## src/rtl/prco_seq_ctrl.sv

```systemverilog
// prco_seq_ctrl: multi-cycle instruction sequencer for the prco core.
// Steps fetch/decode/exec/resp/mem/wb, drives PC control and stage enables,
// and provides halt/resume, RAM-timeout error and retired-instruction count.
module prco_seq_ctrl #(
    parameter int unsigned P_RAM_TIMEOUT = 15,
    parameter int unsigned P_CNT_W       = 16
) (
    input  logic               i_clk,
    input  logic               i_rst,
    input  logic               i_run,
    input  logic               i_halt_req,
    input  logic               i_resume,
    input  logic               i_clr_err,
    input  logic               i_fetch_ack,
    input  logic               i_ram_ack,
    input  logic               i_alu_ce_reg,
    input  logic               i_alu_ce_ram,
    input  logic               i_alu_branch,
    output logic               q_ce_fetch,
    output logic               q_ce_dec,
    output logic               q_ce_alu,
    output logic               q_ce_wb,
    output logic               q_pc_load,
    output logic               q_pc_inc,
    output logic               q_halted,
    output logic               q_err,
    output logic [2:0]         q_state,
    output logic [P_CNT_W-1:0] q_instr_count
);

    typedef enum logic [2:0] {
        S_IDLE   = 3'd0,
        S_FETCH  = 3'd1,
        S_DECODE = 3'd2,
        S_EXEC   = 3'd3,
        S_RESP   = 3'd4,
        S_MEM    = 3'd5,
        S_WB     = 3'd6,
        S_HALT   = 3'd7
    } state_e;

    state_e               state_q, state_d;
    logic [7:0]           tmo_q, tmo_d;
    logic                 halt_pending_q, halt_pending_d;
    logic                 err_q, err_d;
    logic [P_CNT_W-1:0]   cnt_q, cnt_d;
    logic                 ce_fetch_q, ce_fetch_d;
    logic                 ce_dec_q, ce_dec_d;
    logic                 ce_alu_q, ce_alu_d;
    logic                 ce_wb_q, ce_wb_d;
    logic                 pc_load_q, pc_load_d;
    logic                 pc_inc_q, pc_inc_d;
    logic                 halted_q, halted_d;
    logic                 retire;
    state_e               boundary;

    // State register and registered outputs.
    always_ff @(posedge i_clk or posedge i_rst) begin
        if (i_rst) begin
            state_q        <= S_IDLE;
            tmo_q          <= '0;
            halt_pending_q <= 1'b0;
            err_q          <= 1'b0;
            cnt_q          <= '0;
            ce_fetch_q     <= 1'b0;
            ce_dec_q       <= 1'b0;
            ce_alu_q       <= 1'b0;
            ce_wb_q        <= 1'b0;
            pc_load_q      <= 1'b0;
            pc_inc_q       <= 1'b0;
            halted_q       <= 1'b0;
        end else begin
            state_q        <= state_d;
            tmo_q          <= tmo_d;
            halt_pending_q <= halt_pending_d;
            err_q          <= err_d;
            cnt_q          <= cnt_d;
            ce_fetch_q     <= ce_fetch_d;
            ce_dec_q       <= ce_dec_d;
            ce_alu_q       <= ce_alu_d;
            ce_wb_q        <= ce_wb_d;
            pc_load_q      <= pc_load_d;
            pc_inc_q       <= pc_inc_d;
            halted_q       <= halted_d;
        end
    end

    // Next-state, timeout, error, halt-pending and retire-count logic.
    always_comb begin
        state_d  = state_q;
        tmo_d    = tmo_q;
        err_d    = err_q;
        retire   = 1'b0;
        // A request arriving in the boundary cycle itself is honoured too.
        if (halt_pending_q || i_halt_req) begin
            boundary = S_HALT;
        end else if (i_run) begin
            boundary = S_FETCH;
        end else begin
            boundary = S_IDLE;
        end

        unique case (state_q)
            S_IDLE: begin
                if (i_halt_req) begin
                    state_d = S_HALT;
                end else if (i_run) begin
                    state_d = S_FETCH;
                end
            end
            S_FETCH: begin
                if (i_fetch_ack) begin
                    state_d = S_DECODE;
                end
            end
            S_DECODE: state_d = S_EXEC;
            S_EXEC:   state_d = S_RESP;
            S_RESP: begin
                if (i_alu_branch) begin
                    retire  = 1'b1;
                    state_d = boundary;
                end else if (i_alu_ce_ram) begin
                    tmo_d   = '0;
                    state_d = S_MEM;
                end else if (i_alu_ce_reg) begin
                    state_d = S_WB;
                end else begin
                    err_d   = 1'b1;
                    state_d = S_HALT;
                end
            end
            S_MEM: begin
                if (i_ram_ack) begin
                    state_d = S_WB;
                end else if (tmo_q == 8'(P_RAM_TIMEOUT - 1)) begin
                    err_d   = 1'b1;
                    state_d = S_HALT;
                end else begin
                    tmo_d = tmo_q + 8'd1;
                end
            end
            S_WB: begin
                retire  = 1'b1;
                state_d = boundary;
            end
            S_HALT: begin
                if (i_clr_err) begin
                    err_d   = 1'b0;
                    state_d = S_IDLE;
                end else if (i_resume && !err_q) begin
                    state_d = S_FETCH;
                end
            end
            default: state_d = S_IDLE;
        endcase

        cnt_d = retire ? cnt_q + P_CNT_W'(1) : cnt_q;

        // Any entry into HALT satisfies an outstanding halt request.
        halt_pending_d = halt_pending_q | (i_halt_req && (state_q != S_HALT));
        if (state_d == S_HALT) begin
            halt_pending_d = 1'b0;
        end
    end

    // Pulse outputs: high for the first cycle spent in the issuing state.
    always_comb begin
        ce_fetch_d = (state_d == S_FETCH) && (state_q != S_FETCH);
        ce_dec_d   = (state_d == S_DECODE);
        ce_alu_d   = (state_d == S_EXEC);
        ce_wb_d    = (state_d == S_WB);
        pc_inc_d   = (state_d == S_WB);
        pc_load_d  = (state_q == S_RESP) && i_alu_branch;
        halted_d   = (state_d == S_HALT);
    end

    assign q_ce_fetch    = ce_fetch_q;
    assign q_ce_dec      = ce_dec_q;
    assign q_ce_alu      = ce_alu_q;
    assign q_ce_wb       = ce_wb_q;
    assign q_pc_load     = pc_load_q;
    assign q_pc_inc      = pc_inc_q;
    assign q_halted      = halted_q;
    assign q_err         = err_q;
    assign q_state       = state_q;
    assign q_instr_count = cnt_q;

endmodule

```

## config.mk

```make
export PLATFORM = ihp-sg13g2
export DESIGN_NAME = prco_seq_ctrl
export DESIGN_NICKNAME = d
export VERILOG_FILES = /design/src/rtl/prco_seq_ctrl.sv
export SDC_FILE = /design/constraint.sdc
export NUM_CORES = 1
export LEC_CHECK = 0
export BUFFER_PORTS_ARGS = -buffer_cell sg13g2_buf_4
export CAP_MARGIN = 0
export CORE_MARGIN = 24
export CORE_UTILIZATION = 55
export DETAILED_ROUTE_END_ITERATION = 8
export PLACE_DENSITY_LB_ADDON = 0.3
export RECOVER_POWER = 25
export SETUP_SLACK_MARGIN = 0.4
export SYNTH_ARGS = -nofsm -noshare
export SYNTH_HDL_FRONTEND = slang
export SYNTH_SLANG_ARGS = --single-unit
```

## constraint.sdc

```tcl
create_clock -name i_clk -period 1.3 [get_ports i_clk]
set_input_delay 0.065 -clock i_clk [delete_from_list [all_inputs] [get_ports i_clk]]
set_output_delay 0.065 -clock i_clk [all_outputs]
set_load 0.1 [all_outputs]
```

## ihp-sg13g2_excerpts/config.mk

```make
# Some lines of ihp-sg13g2/config.mk
# The design's config.mk overrides what is set with ?=.
export DONT_USE_CELLS += \
sg13g2_lgcp_1 \
sg13g2_sighold \
sg13g2_slgcp_1 \
sg13g2_dfrbp_2
export IO_PLACER_V ?= Metal2
export IO_PLACER_H ?= Metal3
export MIN_ROUTING_LAYER    ?= Metal2
export MAX_ROUTING_LAYER    ?= Metal5
```

## ihp-sg13g2_excerpts/tech.lef

```lef
# Some lines of ihp-sg13g2/lef/sg13g2_tech.lef
LAYER Metal2
  TYPE ROUTING ;
  DIRECTION VERTICAL ;
  PITCH 0.48 ;
  WIDTH 0.20 ;
END Metal2
LAYER Metal3
  TYPE ROUTING ;
  DIRECTION HORIZONTAL ;
  PITCH 0.42 ;
  WIDTH 0.20 ;
END Metal3
LAYER Metal4
  TYPE ROUTING ;
  DIRECTION VERTICAL ;
  PITCH 0.48 ;
  WIDTH 0.20 ;
END Metal4
LAYER Metal5
  TYPE ROUTING ;
  DIRECTION HORIZONTAL ;
  PITCH 0.42 ;
  WIDTH 0.20 ;
END Metal5
# Some lines of ihp-sg13g2/lef/sg13g2_stdcell.lef
SITE CoreSite
  CLASS CORE ;
  SIZE 0.48 BY 3.78 ;
END CoreSite
```

## ihp-sg13g2_excerpts/setRC.tcl

```tcl
# Some lines of ihp-sg13g2/setRC.tcl
# kohm/um and pF/um, for estimates until the routed wires are extracted.
set_layer_rc -layer Metal2 -resistance 2.53519E-03 -capacitance 1.69121E-04
set_layer_rc -layer Metal3 -resistance 1.54329E-03 -capacitance 1.82832E-04
set_layer_rc -layer Metal4 -resistance 6.31424E-04 -capacitance 1.66454E-04
set_layer_rc -layer Metal5 -resistance 6.84051E-04 -capacitance 8.57431E-05
set_wire_rc -signal -resistance 2.07259E-03 -capacitance 1.73072E-04
set_wire_rc -clock -resistance 2.48603E-03 -capacitance 1.44812E-04
```

## ihp-sg13g2_excerpts/cells.lib

```liberty
/* Excerpt of the cell library that the flow read, with its values unchanged. Cells: for some kinds
   of gate, the type with the most total area after synthesis (run 1). It also covers part of the
   worst setup path after layout (run 1). Some of that path's arcs have their delay table, in full.
   The other tables are samples, cut to their first index points. Everything else is left out. */
/* ihp-sg13g2/lib/sg13g2_stdcell_typ_1p20V_25C.lib */
library (sg13g2_stdcell_typ_1p20V_25C) {
  delay_model : table_lookup;
  capacitive_load_unit (1,pf);
  leakage_power_unit : "1pW";
  time_unit : "1ns";
  voltage_unit : "1V";
  nom_temperature : 25;
  nom_voltage : 1.2;
  operating_conditions (sg13g2_stdcell_typ_1p20V_25C) {
    process : 1;
    temperature : 25;
    voltage : 1.2;
  }
  power_lut_template (POWER_7x7ds1) {
    variable_1 : input_transition_time;
    variable_2 : total_output_net_capacitance;
  }
  lu_table_template (TIMING_DELAY_7x7ds1) {
    variable_1 : input_net_transition;
    variable_2 : total_output_net_capacitance;
  }
  power_lut_template (passive_POWER_7x1ds1) {
    variable_1 : input_transition_time;
  }
  cell (sg13g2_and2_2) {
    area : 10.8864;
    pin (X) {
      direction : "output";
      function : "(A*B)";
      timing () {
        related_pin : "B";
        timing_sense : positive_unate;
        timing_type : combinational;
        cell_fall (TIMING_DELAY_7x7ds1) {
          index_1 ("0.0186, 0.0966, 0.174, 0.3294, 0.6408, 1.263, 2.5074");
          index_2 ("0.001, 0.0468, 0.078, 0.1296, 0.216, 0.36, 0.6");
          values ( \
            "0.074497, 0.139171, 0.174708, 0.232381, 0.328443, 0.488032, 0.753832", \
            "0.114146, 0.179688, 0.215261, 0.273043, 0.369015, 0.528655, 0.794549", \
            "0.142229, 0.209803, 0.245501, 0.303353, 0.399345, 0.559058, 0.824932", \
            "0.18397, 0.255724, 0.29167, 0.349391, 0.445371, 0.605014, 0.870596", \
            "0.242549, 0.323511, 0.359714, 0.41697, 0.512888, 0.672195, 0.937362", \
            "0.315957, 0.410957, 0.44954, 0.508176, 0.602222, 0.761617, 1.02617", \
            "0.411332, 0.526276, 0.568827, 0.629233, 0.725502, 0.883789, 1.14748" \
          );
        }
      }
    }
    pin (A) {
      direction : "input";
      capacitance : 0.00253864;
      rise_capacitance : 0.00254264;
      fall_capacitance : 0.00253463;
    }
    pin (B) {
      direction : "input";
      capacitance : 0.00255322;
      rise_capacitance : 0.00261141;
      fall_capacitance : 0.00249503;
    }
  }
  cell (sg13g2_buf_1) {
    area : 7.2576;
    pin (X) {
      direction : "output";
      function : "A";
      timing () {
        related_pin : "A";
        timing_sense : positive_unate;
        timing_type : combinational;
        cell_fall (TIMING_DELAY_7x7ds1) {
          index_1 ("0.0186, 0.0966, 0.174, 0.3294, 0.6408, 1.263, 2.5074");
          index_2 ("0.001, 0.0234, 0.039, 0.0648, 0.108, 0.18, 0.3");
          values ( \
            "0.0526983, 0.107891, 0.142774, 0.200168, 0.296146, 0.455843, 0.722237", \
            "0.0854813, 0.142136, 0.177085, 0.234525, 0.330515, 0.491617, 0.756459", \
            "0.105421, 0.163464, 0.198522, 0.256115, 0.352066, 0.511884, 0.778005", \
            "0.132725, 0.194589, 0.229552, 0.287209, 0.383192, 0.54323, 0.809102", \
            "0.16867, 0.237272, 0.27227, 0.32979, 0.425438, 0.585066, 0.851331", \
            "0.212305, 0.292907, 0.329177, 0.387075, 0.482603, 0.641712, 0.908017", \
            "0.262584, 0.362418, 0.402889, 0.463657, 0.559591, 0.719389, 0.985341" \
          );
        }
      }
    }
    pin (A) {
      direction : "input";
      capacitance : 0.00226339;
      rise_capacitance : 0.00229273;
      fall_capacitance : 0.00223405;
    }
  }
  cell (sg13g2_dfrbpq_1) {
    area : 48.9888;
    cell_leakage_power : 510.516;
    pin (Q) {
      direction : "output";
      function : "IQ";
    }
    pin (CLK) {
      direction : "input";
      capacitance : 0.00276968;
      rise_capacitance : 0.00296935;
      fall_capacitance : 0.00253673;
      internal_power () {
        rise_power (passive_POWER_7x1ds1) {
          index_1 ("0.0186, 0.0966, 0.174");
          values ( \
            "0.0110468, 0.0106605, 0.0106869" \
          );
        }
      }
    }
    pin (D) {
      direction : "input";
      capacitance : 0.00141962;
      rise_capacitance : 0.00140953;
      fall_capacitance : 0.00142972;
    }
    pin (RESET_B) {
      direction : "input";
      capacitance : 0.00508666;
      rise_capacitance : 0.00509659;
      fall_capacitance : 0.00507838;
    }
    ff (IQ,IQN) {
      clear : "RESET_B'";
      clocked_on : "CLK";
      next_state : "D";
    }
  }
  cell (sg13g2_nand2_1) {
    area : 7.2576;
    cell_leakage_power : 81.2456;
    pin (Y) {
      direction : "output";
      function : "!(A*B)";
    }
    pin (A) {
      direction : "input";
      capacitance : 0.00288593;
      rise_capacitance : 0.00292764;
      fall_capacitance : 0.00284422;
    }
    pin (B) {
      direction : "input";
      capacitance : 0.00297812;
      rise_capacitance : 0.00309603;
      fall_capacitance : 0.0028602;
    }
  }
  cell (sg13g2_nor3_1) {
    area : 9.072;
    cell_leakage_power : 95.0841;
    pin (Y) {
      direction : "output";
      function : "!(A+B+C)";
    }
    pin (A) {
      direction : "input";
      capacitance : 0.00301098;
      rise_capacitance : 0.00297013;
      fall_capacitance : 0.00305182;
    }
    pin (B) {
      direction : "input";
      capacitance : 0.00302226;
      rise_capacitance : 0.00301265;
      fall_capacitance : 0.00303188;
    }
    pin (C) {
      direction : "input";
      capacitance : 0.00289876;
      rise_capacitance : 0.00297618;
      fall_capacitance : 0.00282134;
    }
  }
  cell (sg13g2_o21ai_1) {
    area : 9.072;
    cell_leakage_power : 126.64;
    pin (Y) {
      direction : "output";
      function : "!((A1+A2)*B1)";
    }
    pin (A1) {
      direction : "input";
      capacitance : 0.00337155;
      rise_capacitance : 0.00346418;
      fall_capacitance : 0.00327892;
    }
    pin (A2) {
      direction : "input";
      capacitance : 0.0033406;
      rise_capacitance : 0.00352754;
      fall_capacitance : 0.00315366;
    }
    pin (B1) {
      direction : "input";
      capacitance : 0.00320963;
      rise_capacitance : 0.00329962;
      fall_capacitance : 0.00311964;
    }
  }
  cell (sg13g2_xnor2_1) {
    area : 14.5152;
    cell_leakage_power : 194.767;
    pin (Y) {
      direction : "output";
      function : "!(A^B)";
      internal_power () {
        related_pin : "B";
        rise_power (POWER_7x7ds1) {
          index_1 ("0.0186, 0.0966, 0.174");
          index_2 ("0.001, 0.0234");
          values ( \
            "0.00795466, 0.0079216", \
            "0.00761747, 0.00777512", \
            "0.00762305, 0.00778906" \
          );
        }
      }
    }
    pin (A) {
      direction : "input";
      capacitance : 0.00562179;
      rise_capacitance : 0.00565498;
      fall_capacitance : 0.0055886;
    }
    pin (B) {
      direction : "input";
      capacitance : 0.00508831;
      rise_capacitance : 0.00510961;
      fall_capacitance : 0.00506701;
    }
  }
}
```

; The excerpt's cells in the synthesized netlist (run 1)
[synth_cells_by_type]
columns = cell_type, count, area_um2
row1 = dfrbpq_1, 35, 1714.6
row2 = xnor2_1, 16, 232.2
row3 = nand2_1, 15, 108.9
row4 = o21ai_1, 12, 108.9
row5 = nor3_1, 11, 99.8
row6 = buf_1, 1, 7.3
row7 = other types (25), 97, 1008.8
row8 = all cells, 187, 3280.4

; Cell delays on the worst setup path of the routed design (run 1)
; With extracted wires. A load is pins plus wire; the timer also models wire resistance, so a delay can differ from the table's value at that load.
[layout_launch]
kind = reg2reg
launch_clk_at_ns = 0.2292
[layout_path_arcs]
columns = cell_type, pins, edges, wire_delay_in_ns, input_transition_ns, fanout, load_pF, cell_delay_ns
row1 = dfrbpq_2, CLK->Q, rise->fall, 0.0000, 0.0448, 4, 0.0259, 0.2131
row2 = buf_8, A->X, fall->fall, 0.0005, 0.0522, 8, 0.0389, 0.0924
row3 = buf_1, A->X, fall->fall, 0.0004, 0.0300, 3, 0.0199, 0.1039
row4 = nor3_1, A->Y, fall->rise, 0.0004, 0.0698, 1, 0.0106, 0.1790
row5 = o21ai_1, A1->Y, rise->fall, 0.0002, 0.1647, 2, 0.0068, 0.1174
row6 = and2_2, B->X, fall->fall, 0.0000, 0.0720, 3, 0.0159, 0.1228
row7 = buf_1, A->X, fall->fall, 0.0001, 0.0402, 1, 0.0071, 0.0769
row8 = nor3_2, B->Y, fall->rise, 0.0001, 0.0316, 1, 0.0104, 0.1110
[layout_capture]
t_arrival_ns = 1.2476
required_ns = 1.3988
slack_ns = 0.1512

==> results of run 1 <==
## placed cells by master (no fill, tap or decap), types with 2 or more instances in the layout
cell	count
buf_4	47
buf_1	43
dfrbpq_2	18
dfrbpq_1	17
xnor2_1	16
nand2_1	13
o21ai_1	12
inv_1	12
buf_2	11
nor2_1	9
nand3_1	8
nor3_2	7
nand4_1	6
xor2_1	6
buf_8	6
nand2b_1	5
nor2b_1	5
nor2_2	5
nor3_1	5
and3_1	5
and2_1	4
a21oi_2	4
or2_1	3
and2_2	3
a21oi_1	3
nand3b_1	2
nand2_2	2
or3_1	2
a21o_1	2
inv_2	2
## timing repair
action / CTS / global route
endpoints found under the hold margin: 0 / 1
setup endpoints to repair: 25 / 30
gates resized for setup: 29 / 17
pin swaps: 29 / 20
hold buffers: 0 / 1
setup buffers: 36 / 9
## power groups by stage
stage               Clock (mW)  Combinational (mW)  Sequential (mW)
floorplan                    0               0.799             2.56
global placement             0                1.63             2.00
detailed placement           0                1.67             2.01
CTS                      0.566                1.99             1.98
global route             0.627                2.29             2.02
finish                   0.570                2.18             2.00
## worst max-delay path, cell delays in order (launching register included)
cell and delay, ps:
dfrbpq_2 210, buf_8 90, buf_1 100, nor3_1 180, o21ai_1 120, and2_2 120
buf_1 80, nor3_2 110
## area by class of cell
class                   count  area (µm²)
multi-input cells         136        1500
clock buffers              11         145
clock inverters             5        27.2
inverters                  10        70.8
fillers                   187         902
repair buffers             98        1120
flip-flops and latches     35        1750
## path summary, 6_finish.rpt
check	slack [ps]	cells after the start	to	start
min reg2reg	290	1	q_instr_count[15]	q_instr_count[15]
max	150	7	q_ce_fetch	q_state[2]
max reg2reg	150	7	q_ce_fetch	q_state[2]
min	30	2	q_pc_load	i_alu_branch
max in group asynchronous	710	3	q_instr_count[3]	i_rst
min in group asynchronous	290	2	q_instr_count[9]	i_rst
## metrics by stage
step	area [µm²]	util, %	hold slack (ps)	setup slack, ps
2_1_floorplan	3370	-	160	92.2
3_3_place_gp	3890	70.5	242	165
3_5_place_dp	3890	70.5	245	90.8
4_1_cts	4450	80.7	3.95	260
5_1_grt	4610	83.7	17.4	104
6_report	4610	83.7	29.8	151
## layer usage
metal   part of all wire (%)  wire [µm]
Metal5                     0          0
Metal4                   8.3        661
Metal3                    41       3280
Metal2                    51       4030
## registers in the layout, indices dropped and copies added, names as in the netlist
register	cells
q_instr_count	16
tmo_q	8
q_state	3
halt_pending_q	1
q_ce_alu	1
q_ce_dec	1
q_ce_fetch	1
q_err	1
q_halted	1
q_pc_inc	1
q_pc_load	1
## cell families (layout without fill, tap and decap cells)
| group | after synthesis | after routing |
|---|---|---|
| AO/OA/AOI/OAI | 23 | 23 |
| XOR/XNOR | 22 | 22 |
| buffers and inverters | 16 | 124 |
| flip-flops | 35 | 35 |
| AND/OR/NAND/NOR | 91 | 91 |
==> reports/results.ini, run 1 <==
[clocking]
clock_latency_ps=230
clk_pin_slew_ps=50
cts_tree=built
numCtsBuffers=9
root_buffer=buf_4
htreeDepth=3
cts.sinks=35
cts_max_path_buffers=2

[floorplan]
start_util_pct=59.5
die_h_um=125
num_rows=19
io_pins=38
tap_cells=0
die_w_um=125
dieArea_mm2=0.0157
core_mm2=0.00552

[global_routing]
grt_use_metal2_pct=17.6
grt_pass1_wl_um=11300
antenna_found_initial=0
grt_max_degree=9
grt_use_metal4_pct=0.444
track_usage_pct=6.61
grt_pass1_vias=1717
use_metal3_pct=9.40
grt_remaining_overflow=0
grt.busiest_layer=Metal2

[setup_path]
crit_required_ps=1400
cp-start-kind=register
crit_fanout=8
critPathCaptureType=register
worst-setup-path-type=reg2reg
cp.arrival_ps=1250

[timing]
drv_fanout=0
relSlewSlack_pct=90.8
worst_pin_slew_ps=230
finalCritPeriodShare_pct=88.4
fmax_mhz=870
tns_ps=0
slew_violations=0
setup_violations=0
clock_skew_ps=10.2
rsz0062_at_grt=true
finalHoldViolations=0
min_period_ps=1150

[place]
dp.cells=233
dp_hpwl_um=4780
gp_congestion=0.540
portBuffers=37

[synthesis]
syn_inst=187
synth_comb_area_leader=simple AND/OR/NAND/NOR gates
synth_cell_types=31
ys_top_cells_by_count=35 x dfrbpq_1, 16 x xnor2_1, 15 x nand2_1
yosys-top-cells-area=dfrbpq_1 52%, xnor2_1 7.1%, nand2_1 3.3%, o21ai_1 3.3%, nor3_1 3.0%
yosys.area_share.simple_pct=26.6
synthMuxAreaShare_pct=0
synthMostInstantiatedCell=dfrbpq_1
synth_nets=198
avgSynthCellArea_um2=17.5
ys_seq_area_share_pct=52.3
ys_ff_latch=35
syn_area_mm2=0.00328
ys.flop_type=dfrbpq_1
synth-xor-area-share_pct=9.73
synth_compound_gate_area_share_pct=6.80
yosysWarnings=1
yosys.area.top_type_share_pct=52.3
post-synth-top-area-cell=dfrbpq_1

[power]
p_sw_mw=1.79
p_int_mw=2.95
p_seq_share_pct=42.1
power_frac_comb_pct=45.9
p_leak_nw=99.0
worst_ir_drop_vdd_mv=8.99
power_mw=4.74
clkPwrFrac_pct=12.0
switching_share_pct=37.7
power_density_mw_per_mm2=1030

[final_layout]
nNetsFinal=301
layout.cells.non_filler=295
syn_to_final_growth_pct=40.7
drive_above_1_share_pct=37.3
diodes=0

[drt]
via_per_inst=6.23
ant_nets=0
routed_wl_um=7970
drc=0
drt_iter0_markers=107
wl_per_cell_um=27.0
via_count=1838
drt-pass1-iter-count=4

[flow_run]
drv_cap=0

[status]
status=complete, no violations

[min_path]
hp-class=in2reg

Power figures use the tool's default switching activity.
==> inputs of run 2 (changes only) <==
- BUFFER_PORTS_ARGS: -buffer_cell sg13g2_buf_4 -> -buffer_cell sg13g2_buf_2
==> run 2 against run 1 <==
Effect of this change:
- core utilization fell by 2.3 points
- critical endpoint unchanged
- wire length rose by 1.7%
- via count rose by 2.8%
- global-route usage barely moved
- clock-buffer cell count did not move
- clock power fell by 1%
==> reports/results.ini, run 2 (same netlist as run 1, synthesis figures left out) <==
[status]
status=complete, no violations

[timing]
rsz0062_at_grt=true
finalHoldViolations=0
finalCritPeriodShare_pct=90.7
clock_skew_ps=9.62
min_period_ps=1180
worst_pin_slew_ps=262
relSlewSlack_pct=89.5
setup_violations=0
tns_ps=0
fmax_mhz=848
slew_violations=0
drv_fanout=0

[global_routing]
grt_pass1_vias=1697
track_usage_pct=6.65
grt_remaining_overflow=0
use_metal3_pct=9.51
grt_use_metal2_pct=17.6
grt_max_degree=9
antenna_found_initial=0
grt_use_metal4_pct=0.503
grt_pass1_wl_um=11400
grt.busiest_layer=Metal2

[floorplan]
io_pins=38
num_rows=19
die_w_um=125
dieArea_mm2=0.0157
tap_cells=0
die_h_um=125
core_mm2=0.00552
start_util_pct=59.5

[min_path]
hp-class=in2reg

[clocking]
cts_tree=built
root_buffer=buf_4
htreeDepth=3
clk_pin_slew_ps=50
cts_max_path_buffers=2
numCtsBuffers=9
cts.sinks=35
clock_latency_ps=230

[setup_path]
crit_required_ps=1390
cp.arrival_ps=1270
critPathCaptureType=register
crit_fanout=6
crit_end=q_ce_fetch
worstReg2RegEnd=q_ce_fetch
cp-start-kind=register
r2r_slack_ps=120
worst-setup-path-type=reg2reg
crit_start=q_state[1]
r2r_start=q_state[1]
reg2reg_depth=7

[final_layout]
diodes=0
final_cell_mix=46 x buf_1, 45 x buf_2, 19 x dfrbpq_2, 16 x xnor2_1, 16 x dfrbpq_1
drive_above_1_share_pct=37.9
syn_to_final_growth_pct=36.8
final_common_cell=buf_1
largest_reg_flops=16
nNetsFinal=304

[drt]
via_per_inst=6.34
wl_metal2_um=4030
wl_per_cell_um=27.2
drc=0
wl_metal3_um=3220
via_count=1890
ant_nets=0
routed_wl_um=8110
drt_iter0_markers=161
wl_metal4_um=857
drt-pass1-iter-count=4

[flow_run]
drv_cap=0

[power]
p_leak_nw=102
power_density_mw_per_mm2=1060
power_mw=4.78
worst_ir_drop_vdd_mv=7.82

[place]
gp_congestion=0.543
dp_hpwl_um=4650
portBuffers=37

[run 2: cell types whose count changed in the layout (fill, tap and decap cells not counted), moves of 2 or more]
| cell | delta |
|---|---|
| nand2_2 | +5 |
| buf_8 | +4 |
| nand2_1 | -5 |
| buf_4 | -37 |
| a21oi_2 | -2 |
| buf_1 | +3 |
| a21oi_1 | +2 |
| buf_2 | +34 |
[run 2: what timing repair did]
item,CTS,global route
setup buffers,34,16
resized for setup,27,27
endpoints found under the setup margin,26,33
pin swaps,30,20
hold endpoints to repair,0,1
hold buffers,0,1
[run 2: area by class of cell]
type,instances,area [µm²]
multi-input cells,136,1500
flip-flops and latches,35,1750
inverters,10,68.9
repair buffers,101,994
clock buffers,11,145
fillers,201,1030
clock inverters,5,27.2
[run 2: how the worst min path moves through the flow]
| stage | cells past startpoint | slack [ps] | endpoint | startpoint |
|---|---|---|---|---|
| 6_report | 2 | 60 | q_pc_load | i_alu_branch |
| 5_1_grt | 2 | 40 | q_pc_load | i_alu_branch |
| 3_5_place_dp | 2 | 260 | q_ce_dec | i_fetch_ack |
| 4_1_cts | 2 | 20 | q_ce_dec | i_fetch_ack |
| 2_1_floorplan | 1 | 160 | q_pc_load | i_alu_branch |
| 3_3_place_gp | 2 | 250 | q_ce_dec | i_fetch_ack |
[run 2: through the flow]
step	area (µm²)	utilization, %	hold WS [ps]	worst slack (ps)	std cells
after detailed placement	3670	66.6	255	92.1	231
after global placement	3670	66.6	252	149	231
final	4490	81.4	64.9	121	298
after CTS	4210	76.3	16.4	247	281
after floorplan	3370	-	160	92.2	187
after global routing	4490	81.4	36.3	91.0	298
[run 2: power breakdown]
part	total (mW)	internal [mW]	switching, mW
registers	1.99	1.85	0.141
clock network	0.563	0.283	0.280
logic	2.22	0.823	1.40
total	4.78	2.95	1.82
[run 2: critical path: stages (launching register included)]
cell and delay, ps:
dfrbpq_2 210, buf_4 100, and2_2 100, nor2b_1 70, o21ai_1 170, and4_1 210
inv_1 80, nor3_2 100
[run 2: layer usage]
layer	part of all wire, %	vias up
Metal1	-	881
Metal2	50	880
Metal3	40	129
Metal4	11	0
Metal5	0	-
==> inputs of run 3 (changes only) <==
- ABC_AREA: default -> 1
==> run 3 against run 2 <==
Effect of this change:
- first-iteration DRC count down 17%
- area after synthesis down 3.9%
- final area down 1.5%
- highest routed layer unchanged
- worst hold slack worse by 37 ps
- register-to-register slack worse by 90 ps
==> reports/results.ini, run 3 <==
[power]
p_leak_nw=99.3
worst_ir_drop_vdd_mv=7.34
power_mw=4.65
power_density_mw_per_mm2=1050

[global_routing]
track_usage_pct=6.57
grt_remaining_overflow=0
grt_pass1_vias=1700
grt_use_metal2_pct=15.9
grt_use_metal4_pct=0.210
use_metal3_pct=10.8
antenna_found_initial=0
grt_max_degree=9
grt.busiest_layer=Metal2
grt_pass1_wl_um=11100

[synthesis]
ys.flop_type=dfrbpq_1
yosys-top-cells-area=dfrbpq_1 54%, nand2_1 5.5%, inv_1 5.0%, nor2_1 4.8%, a21oi_1 4.6%
post-synth-top-area-cell=dfrbpq_1
yosysWarnings=1
synth_nets=212
yosys.area.top_type_share_pct=54.4
synthMostInstantiatedCell=dfrbpq_1
syn_inst=201
ys_seq_area_share_pct=54.4
ys_top_cells_by_count=35 x dfrbpq_1, 29 x inv_1, 24 x nand2_1
synth_cell_types=27
syn_area_mm2=0.00315
ys_ff_latch=35
avgSynthCellArea_um2=15.7

[floorplan]
core_mm2=0.00541
die_w_um=124
tap_cells=0
dieArea_mm2=0.0153
num_rows=19
start_util_pct=58.2
die_h_um=124
io_pins=38

[timing]
fmax_mhz=786
setup_violations=0
clock_skew_ps=8.69
rsz0062_at_grt=true
finalCritPeriodShare_pct=97.8
min_period_ps=1270
drv_fanout=0
finalHoldViolations=0
relSlewSlack_pct=89.9
slew_violations=0
worst_pin_slew_ps=253
layout_setup_ws_ps=28.0

[drt]
drt-pass1-iter-count=4
via_count=1855
wl_metal3_um=3520
wl_metal2_um=3690
routed_wl_um=7980
wl_metal4_um=769
via_per_inst=5.91
ant_nets=0
drc=0
drt_iter0_markers=133
wl_per_cell_um=25.4

[clocking]
cts_tree=built
postCtsHoldBufs=0
cts_max_path_buffers=2
numCtsBuffers=9
cts.sinks=35
clock_latency_ps=230
root_buffer=buf_4
htreeDepth=3
clk_pin_slew_ps=40

[final_layout]
nNetsFinal=321
final_cell_mix=47 x buf_1, 47 x buf_2, 28 x inv_1, 19 x dfrbpq_1, 16 x dfrbpq_2
syn_to_final_growth_pct=40.4
layout.cells.non_filler=314
largest_reg_flops=16
diodes=0
drive_above_1_share_pct=39.2
fillers=196
multi_input_area_mm2=0.00138
seqCellArea_mm2=0.00174

[setup_path]
critPathCaptureType=register
worst-setup-path-type=reg2reg
cp-start-kind=register
reg2reg_depth=7
crit_fanout=5
r2r_slack_ps=30
r2r_start=q_state[2]
crit_required_ps=1390
worstReg2RegEnd=q_ce_fetch
cp.arrival_ps=1360

[place]
gp_congestion=0.555
portBuffers=37
dp.cells=249
dp_hpwl_um=4630
dp_slack_ps=44.2

[min_path]
hp-class=in2reg
min_path_cells=2
holdPathEnd=q_ce_dec
hp-start=i_fetch_ack

[status]
status=complete, no violations

[flow_run]
drv_cap=0

==> run 3: changes by cell type after synthesis, sizes merged, moves of 4 or more <==
cell   delta
xnor2     -9
and3      -5
and2      -7
nor2      +8
inv      +22
nor3      -4
nand2    +10
nand3     +4
a21oi     +9
buf       -4
==> run 3: report_power, final <==
part           switching, mW  internal, mW  total, mW
Sequential             0.157          1.82       1.97
Combinational           1.41         0.745       2.15
Clock                  0.252         0.273      0.525
==> run 3: layout make-up <==
| type | instances | area share [%] |
|---|---|---|
| clock buffers | 10 | 3.12 |
| clock inverters | 5 | 0.615 |
| inverters | 32 | 4.63 |
| multi-input cells | 132 | 31.3 |
| flip-flops and latches | 35 | 39.4 |
| repair buffers | 100 | 20.9 |
==> run 3: cells by family (layout without fill, tap and decap cells) <==
logic type | count (synthesis) | after routing | synth area share, %
simple gates | 90 | 90 | 24.8
compound gates | 30 | 30 | 8.86
xor+xnor | 12 | 12 | 5.53
buf+inv | 34 | 147 | 6.45
flops | 35 | 35 | 54.4
==> run 3: repair_timing <==
action | 4_1_cts | 5_1_grt
resized for setup | 33 | 25
pin swaps | 12 | 23
setup buffers | 34 | 16
setup endpoints to repair | 31 | 34
==> run 3: critical path, stage by stage, from the launching register on <==
cell and delay [ps]:
dfrbpq_2 200, buf_2 110, nand3_1 90, nor2_2 60
a221oi_1 230, nand3_1 170, buf_2 130, nor4_2 140
==> run 3: routing by layer <==
metal / share of wire (%) / vias to the layer above
Metal1: - / 902
Metal2: 46 / 834
Metal3: 44 / 119
Metal4: 9.6 / 0
Metal5: 0 / -
==> run 3: through the flow <==
step | area, µm² | utilization [%] | hold slack (ps) | setup TNS (ps)
after floorplan | 3180 | - | 164 | -582
after global placement | 3610 | 66.7 | 253 | 0
after detailed placement | 3610 | 66.7 | 258 | 0
after CTS | 4180 | 77.2 | 24.0 | 0
after global routing | 4420 | 81.7 | 10.4 | -140
final | 4420 | 81.7 | 27.9 | 0
==> run 3: worst max path at each step <==
stage,start,to,slack [ps],cells past startpoint
after floorplan,q_state[2],q_instr_count[15],-130,9
after global placement,q_state[1],q_instr_count[15],120,9
after detailed placement,q_state[2],q_instr_count[15],40,9
after CTS,q_state[1],q_instr_count[15],170,9
after global routing,tmo_q[1],tmo_q[7],-40,10
final,q_state[2],q_ce_fetch,30,7
